--- config.mk ---
export PLATFORM = asap7
export DESIGN_NAME = axi_slave_mem
export DESIGN_NICKNAME = d
export VERILOG_FILES = /design/src/rtl/axi_slave_mem_pkg.sv /design/src/rtl/axi_slave_mem_mem.sv /design/src/rtl/axi_slave_mem.sv
export SDC_FILE = /design/constraint.sdc
export NUM_CORES = 2
export LEC_CHECK = 0
export BUFFER_PORTS_ARGS = -buffer_cell BUFx2_ASAP7_75t_R
export CORE_MARGIN = 1
export CORE_UTILIZATION = 60
export CORNER = TC
export DETAILED_ROUTE_END_ITERATION = 7
export PLACE_DENSITY_LB_ADDON = 0.2
export SYNTH_ARGS = -nofsm -noshare
export SYNTH_HDL_FRONTEND = slang
export SYNTH_SLANG_ARGS = --single-unit
--- constraint.sdc ---
# times in ps, capacitances in fF
create_clock -name clk -period 508 [get_ports clk]
set_input_delay 101.6 -clock clk [delete_from_list [all_inputs] [get_ports clk]]
set_output_delay 101.6 -clock clk [all_outputs]
set_load 1 [all_outputs]
--- src/rtl/axi_slave_mem_pkg.sv ---
// axi_slave_mem_pkg
// Shared definitions for the simplified AXI-style bus: field widths, bit
// positions of the packed channel fields, response codes and the state
// encodings of the slave's read and write FSMs. Both bus ends import this
// so the field packing stays identical on each side.
package axi_slave_mem_pkg;

  localparam int ADDR_W = 8;
  localparam int LEN_W  = 4;
  localparam int ID_W   = 4;
  localparam int DATA_W = 8;

  // ARIN = {ARADDR, ARLEN, ARID}
  localparam int AR_W        = ADDR_W + LEN_W + ID_W;
  localparam int AR_ID_LSB   = 0;
  localparam int AR_LEN_LSB  = ID_W;
  localparam int AR_ADDR_LSB = ID_W + LEN_W;

  // AWIN = {AWADDR, AWID}
  localparam int AW_W        = ADDR_W + ID_W;
  localparam int AW_ID_LSB   = 0;
  localparam int AW_ADDR_LSB = ID_W;

  // ROUT = {RDATA, RRESP}
  localparam int ROUT_W     = DATA_W + 1;
  localparam int R_RESP_BIT = 0;
  localparam int R_DATA_LSB = 1;

  // BRESP = {BID, BERR}
  localparam int BRESP_W   = ID_W + 1;
  localparam int B_ERR_BIT = 0;
  localparam int B_ID_LSB  = 1;

  localparam logic RESP_OK  = 1'b0;
  localparam logic RESP_ERR = 1'b1;

  typedef enum logic [1:0] {R_IDLE, R_ADDR, R_DATA} r_state_t;
  typedef enum logic [1:0] {W_IDLE, W_ADDR, W_DATA, W_RESP} w_state_t;

  // True when a bus address maps onto an implemented memory byte.
  function automatic logic in_range(input logic [ADDR_W-1:0] addr, input int depth);
    return int'(addr) < depth;
  endfunction

endpackage

--- src/rtl/axi_slave_mem_mem.sv ---
// slave_mem
// DEPTH x 8 byte array: one synchronous write port, one asynchronous read
// port. Out-of-range gating is done by the caller.
//   clk    in  clock
//   we     in  write enable (write on rising edge)
//   waddr  in  write index
//   wdata  in  write byte
//   raddr  in  read index
//   rdata  out read byte (combinational)
module slave_mem
  import axi_slave_mem_pkg::*;
#(
  parameter int DEPTH = 256,
  parameter int IDX_W = 8
) (
  input  logic              clk,
  input  logic              we,
  input  logic [IDX_W-1:0]  waddr,
  input  logic [DATA_W-1:0] wdata,
  input  logic [IDX_W-1:0]  raddr,
  output logic [DATA_W-1:0] rdata
);

  logic [DATA_W-1:0] mem [DEPTH];

  // NOTE: the array has no reset; contents persist across rst, and a reset
  // loop over every entry would stop it mapping onto plain RAM.
  always_ff @(posedge clk) begin
    if (we) mem[waddr] <= wdata;
  end

  // Asynchronous read: a same-cycle write lands at the edge, so a read
  // sampled at that edge still sees the old byte (read-first).
  assign rdata = mem[raddr];

endmodule

--- src/rtl/axi_slave_mem.sv ---
// axi_slave_mem
// Responder end of the simplified AXI-style bus. Services read bursts
// (AR/R) and write bursts (AW/W/B) from an internal byte memory. The read
// and write FSMs are independent and may run concurrently.
//   clk, rst          clock; asynchronous active-high reset
//   ARVALID/ARIN      read request {addr, len, id}; ARREADY accept pulse
//   RVALID/ROUT/RLAST read beat {data, resp}; RREADY master accept
//   AWVALID/AWIN      write request {addr, id}; AWREADY accept pulse
//   WVALID/WDATA/WLAST write beat; WREADY slave accepts beats
//   BVALID/BRESP      write response {id, err}; BREADY master accept
module axi_slave_mem
  import axi_slave_mem_pkg::*;
#(
  parameter int DEPTH = 256
) (
  input  logic               clk,
  input  logic               rst,
  input  logic               ARVALID,
  input  logic [AR_W-1:0]    ARIN,
  output logic               ARREADY,
  output logic               RVALID,
  input  logic               RREADY,
  output logic [ROUT_W-1:0]  ROUT,
  output logic               RLAST,
  input  logic               AWVALID,
  input  logic [AW_W-1:0]    AWIN,
  output logic               AWREADY,
  input  logic               WVALID,
  input  logic [DATA_W-1:0]  WDATA,
  input  logic               WLAST,
  output logic               WREADY,
  output logic               BVALID,
  input  logic               BREADY,
  output logic [BRESP_W-1:0] BRESP
);

  localparam int IDX_W = (DEPTH > 1) ? $clog2(DEPTH) : 1;

  r_state_t          r_state;
  logic [ADDR_W-1:0] r_addr;
  logic [LEN_W-1:0]  r_cnt;    // beats remaining after the presented one
  w_state_t          w_state;
  logic [ADDR_W-1:0] w_addr;
  logic [ID_W-1:0]   w_id;
  logic              w_err;

  logic [ADDR_W-1:0] rd_addr;
  logic [DATA_W-1:0] mem_rdata;
  logic [ROUT_W-1:0] rd_beat;
  logic              w_in_range;
  logic              mem_we;

  // The R channel carries no id, so the read id has no consumer.
  logic unused_ar_id;
  assign unused_ar_id = ^ARIN[AR_ID_LSB +: ID_W];

  // While a beat is presented, the memory is already looking at the next
  // address so ROUT can reload on the transfer edge.
  assign rd_addr = (r_state == R_DATA) ? r_addr + ADDR_W'(1) : r_addr;

  // NOTE: always_comb gives every output a default first, so no path
  // leaves a signal unassigned and no latch is inferred.
  always_comb begin
    rd_beat = {DATA_W'(0), RESP_ERR};
    if (in_range(rd_addr, DEPTH)) rd_beat = {mem_rdata, RESP_OK};
  end

  assign w_in_range = in_range(w_addr, DEPTH);
  assign mem_we     = (w_state == W_DATA) && WVALID && w_in_range;

  slave_mem #(.DEPTH(DEPTH), .IDX_W(IDX_W)) u_mem (
    .clk   (clk),
    .we    (mem_we),
    .waddr (w_addr[IDX_W-1:0]),
    .wdata (WDATA),
    .raddr (rd_addr[IDX_W-1:0]),
    .rdata (mem_rdata)
  );

  // NOTE: state registers use non-blocking assignments so every flop
  // samples pre-edge values regardless of statement order.
  always_ff @(posedge clk or posedge rst) begin
    if (rst) begin
      r_state <= R_IDLE;
      r_addr  <= '0;
      r_cnt   <= '0;
      ARREADY <= 1'b0;
      RVALID  <= 1'b0;
      ROUT    <= '0;
      RLAST   <= 1'b0;
    end else begin
      case (r_state)
        R_IDLE: if (ARVALID) begin
          r_addr  <= ARIN[AR_ADDR_LSB +: ADDR_W];
          r_cnt   <= ARIN[AR_LEN_LSB +: LEN_W];
          ARREADY <= 1'b1;
          r_state <= R_ADDR;
        end
        R_ADDR: begin
          ARREADY <= 1'b0;
          RVALID  <= 1'b1;
          ROUT    <= rd_beat;
          RLAST   <= (r_cnt == '0);
          r_state <= R_DATA;
        end
        R_DATA: if (RREADY) begin
          if (RLAST) begin
            RVALID  <= 1'b0;
            RLAST   <= 1'b0;
            ROUT    <= '0;
            r_state <= R_IDLE;
          end else begin
            r_addr <= r_addr + ADDR_W'(1);
            r_cnt  <= r_cnt - LEN_W'(1);
            ROUT   <= rd_beat;
            RLAST  <= (r_cnt == LEN_W'(1));
          end
        end
        default: r_state <= R_IDLE;
      endcase
    end
  end

  always_ff @(posedge clk or posedge rst) begin
    if (rst) begin
      w_state <= W_IDLE;
      w_addr  <= '0;
      w_id    <= '0;
      w_err   <= 1'b0;
      AWREADY <= 1'b0;
      WREADY  <= 1'b0;
      BVALID  <= 1'b0;
      BRESP   <= '0;
    end else begin
      case (w_state)
        W_IDLE: if (AWVALID) begin
          w_addr  <= AWIN[AW_ADDR_LSB +: ADDR_W];
          w_id    <= AWIN[AW_ID_LSB +: ID_W];
          w_err   <= 1'b0;
          AWREADY <= 1'b1;
          w_state <= W_ADDR;
        end
        W_ADDR: begin
          AWREADY <= 1'b0;
          WREADY  <= 1'b1;
          w_state <= W_DATA;
        end
        W_DATA: if (WVALID) begin
          w_addr <= w_addr + ADDR_W'(1);
          if (!w_in_range) w_err <= 1'b1;
          if (WLAST) begin
            // Fold in the final beat's range check, which w_err has not seen yet.
            WREADY  <= 1'b0;
            BVALID  <= 1'b1;
            BRESP   <= {w_id, w_err | ~w_in_range};
            w_state <= W_RESP;
          end
        end
        W_RESP: if (BREADY) begin
          BVALID  <= 1'b0;
          BRESP   <= '0;
          w_state <= W_IDLE;
        end
        default: w_state <= W_IDLE;
      endcase
    end
  end

endmodule

==> results.sh <==
export IMPL_synth_async_reset_ratio_pct=2.20
export IMPL_cts_num_sinks=2094
export IMPL_drtIter0Drc=3544
export IMPL_cts_tree="done"
export IMPL_clock_tree_buffer_depth=3
export IMPL_end_kind="register"
export IMPL_h_tree_depth=3
export IMPL_min_from="ARIN[5]"
export IMPL_finalSetupTns_ps=-214
export IMPL_slew_headroom_pct=-3.22
export IMPL_dieArea_mm2=0.00275
export IMPL_worst_pin_slew_ps=330
export IMPL_syn_area_per_cell_um2=0.128
export IMPL_critical_path_top_delay_family="compound AO/OA/AOI/OAI gates"
export IMPL_vias_per_cell=9.56
export IMPL_grt_max_degree=102
export IMPL_path_clk_slew_ps=18
export IMPL_crit_buf_inv=4
export IMPL_drc=0
export IMPL_cap_violations=0
export IMPL_yosysTopAreaCell="DFFHQNx1"
export IMPL_wl_per_cell_um=3.59
export IMPL_timing_final_ws_setup_ps=-40.6
export IMPL_netlist_area_mm2=0.00153
export IMPL_fin_area_mm2=0.00160
export IMPL_fin_nets=11500
export IMPL_fin_crit_sh_pct=108
export IMPL_first_pass_iters=5
export IMPL_fin_skew_ps=13.1
export IMPL_powerDensity_mw_per_mm2=15600
export IMPL_dieWidth_um=52.4
export IMPL_place_gp_congestion=0.648
export IMPL_p_total_uw=24900
export IMPL_final_core_util_pct=63.3
export IMPL_ys_types=48
export IMPL_worstHoldPathCells=3
export IMPL_p_leak_uw=1.53
export IMPL_place_area_mm2=0.00152
export IMPL_path_common_cell="OA211x2"
export IMPL_dp_hpwl_um=27300
export IMPL_syn_inst=11900
export IMPL_area_delta_synth_final_pct=4.94
export IMPL_hp_class="in2reg"
export IMPL_multi_input_area_um2=808
export IMPL_yosysSeqAreaShare_pct=40.3
export IMPL_hold_end="r_cnt[1]"
export IMPL_critPathMaxFanout=27
export IMPL_diodes=0
export IMPL_synth_top_cell_area_share_pct=39.1
export IMPL_overflow=0
export IMPL_r2r_slack_ps=-41
export IMPL_dr_wl_m3_um=20500
export IMPL_crit_chain="BUFx6f > INVx11 > AO21x2 > NAND2x2 > BUFx24 > BUFx3 > AND2x2 > AO221x1 > OA211x2 > OA211x2 > OR5x1 > AO31x2 > NAND3x1"
export IMPL_track_usage_pct=18.0
export IMPL_core_area_mm2=0.00253
export IMPL_via_count=116000
export IMPL_fillers=12400
export IMPL_setup_violations_final=8
export IMPL_r2r_start="r_addr[0]"
export IMPL_violations="max-slew violations, negative setup slack"
export IMPL_numCtsBuffers=113
export IMPL_arrival_ps=634
export IMPL_layout_cells_non_filler=12100
export IMPL_m4_length_um=7690
export IMPL_crit_path_start="r_addr[0]"
export IMPL_critPathLaunchType="register"
export IMPL_ys_flop_type="DFFHQNx1"
export IMPL_placed_cells=11800
export IMPL_hold_violations=0
export IMPL_yosysWarningCount=1
export IMPL_clk_latency_ps=115
export IMPL_maxClockFrequency_mhz=1820
export IMPL_cp_depth=13
export IMPL_area_sequential_um2=615
export IMPL_crit_path_top_delay_cell="DFFASRHQNx1"
export IMPL_synth_area_leaders="DFFHQNx1, AO21x1, NOR2x1, BUFx2, AO22x1"
export IMPL_ys_ff_latch=2094
export IMPL_routedLengthm2_um=13700
export IMPL_ios=64
export IMPL_start_util_pct=60.3
export IMPL_rsz0062_at_grt="yes"
export IMPL_ant_nets=0
export IMPL_numPortBuffers=57
export IMPL_postRouteWirelength_um=43600
export IMPL_fp_dieH_um=52.4
export IMPL_period_minus_slack_ps=549
export IMPL_r2r_end="ROUT[7]"
export IMPL_max_stage_delay_ps=65
export IMPL_cts_root_buf="BUFx16f"
export IMPL_drive_gt1_share_pct=18.5
export IMPL_cp_required_ps=593
export IMPL_final_max_slew_viol_count=16
export IMPL_core_rowCount=186
export IMPL_grt_pass1_wl_um=61000
export IMPL_outcome="complete, but fails checks"
export IMPL_grt_pass1_vias=98500
export IMPL_crit_type="reg2reg"
export IMPL_reg2reg_depth=13
export IMPL_peakVddDrop_mv=7.12
==> logic make-up (layout without fill, tap and decap cells) <==
logic type / after synthesis / after routing / synth area share (%)
DFF: 2094 / 2094 / 40.3
other: 2 / 48 / 0.00573
AOI/OAI and AO/OA: 4768 / 4768 / 32.1
buffers and inverters: 1490 / 1081 / 6.91
and+or+nand+nor: 3578 / 3578 / 20.6
xor gates and xnor gates: 8 / 8 / 0.0841
==> synth_stat cells (7+ instances only) <==
| cell | count |
|---|---|
| OR2x2 | 28 |
| OR3x1 | 119 |
| AND4x1 | 14 |
| AOI21x1 | 67 |
| BUFx2 | 1283 |
| AOI211x1 | 12 |
| OA33x2 | 31 |
| XNOR2x2 | 8 |
| NAND2x1 | 129 |
| OAI22x1 | 24 |
| DFFASRHQNx1 | 46 |
| OA22x2 | 41 |
| AO33x2 | 23 |
| DFFHQNx1 | 2048 |
| BUFx3 | 43 |
| OA21x2 | 118 |
| AO222x2 | 20 |
| OAI21x1 | 64 |
| NAND3x1 | 8 |
| OA211x2 | 283 |
| NOR2x1 | 2072 |
| AND3x1 | 563 |
| AOI22x1 | 25 |
| INVx1 | 150 |
| AO221x1 | 356 |
| AO21x1 | 3102 |
| AO22x1 | 535 |
| BUFx6f | 7 |
| AND2x2 | 608 |
| OR4x1 | 21 |
| AO32x1 | 49 |
==> where the power goes <==
part	leakage (uW)	total [uW]	switching, uW	internal, uW
Clock	0.102	4520	1790	2720
Sequential	0.447	8640	1110	7530
Combinational	0.979	11800	6150	5650
==> state kept, by name, summed over array words and instances (netlist names) <==
register   cells
u_mem.mem   2048
ROUT           8
r_addr         8
w_addr         8
BRESP          4
r_cnt          4
w_id           4
r_state        2
w_state        2
ARREADY        1
AWREADY        1
BVALID         1
RLAST          1
RVALID         1
WREADY         1
==> metal layers <==
layer | share of wire, % | up-vias | global-route usage [%]
M7 | 0.078 | - | 0.127
M6 | 0.32 | 4 | 0.377
M5 | 3.3 | 69 | 4.01
M4 | 18 | 936 | 6.09
M3 | 47 | 10900 | 36.2
M2 | 31 | 63100 | 41.5
M1 | - | 41000 | -
==> repair_timing <==
action | CTS | global route
setup buffers | 29 | 46
cloned | 6 | 18
endpoints found under the hold margin | 10 | 0
resized for setup | 57 | 119
pin swaps | 16 | 60
hold buffers | 10 | 0
endpoints found under the setup margin | 8 | 8
==> final cells by class <==
class	count	area share [%]
Clock buffer	183	3.87
Clock inverter	28	0.183
Inverter	153	0.431
Multi-Input combinational cell	8354	50.5
Sequential cell	2094	38.4
Tap cell	560	1.02
Tie cell	48	0.131
Timing Repair Buffer	717	5.54
==> per-stage QoR <==
stage / hold slack [ps] / setup WS, ps
final: 20.0 / -40.6
after global routing: 10.8 / -37.9
after CTS: 3.21 / -1.96
after detailed placement: 57.3 / -24.9
after global placement: 56.9 / -22.3
after floorplan: 55.2 / 69.1
==> worst max path at each step <==
stage,endpoint,slack (ps)
floorplan,ROUT[7],69
global placement,ROUT[4],-22
detailed placement,ROUT[2],-25
CTS,ROUT[6],-2
global route,ROUT[8],-38
finish,ROUT[7],-41
==> cells in the final DEF, fill, tap and decap left out, drive strengths merged, types with 67 or more instances in the layout <==
master and count:
AND2 610, AND3 564, AO21 3102, AO22 535, AO221 356, AOI21 67
BUF 900, DFFHQN 2048, INV 179, NAND2 132, NOR2 2072, OA21 118
OA211 283, OR3 119
==> tightest hold or removal path, stage by stage <==
cell     delay (ps)
BUFx2            21
AOI21x1          14
OAI22x1           8
No activity file was read; power rests on OpenSTA's default activity.
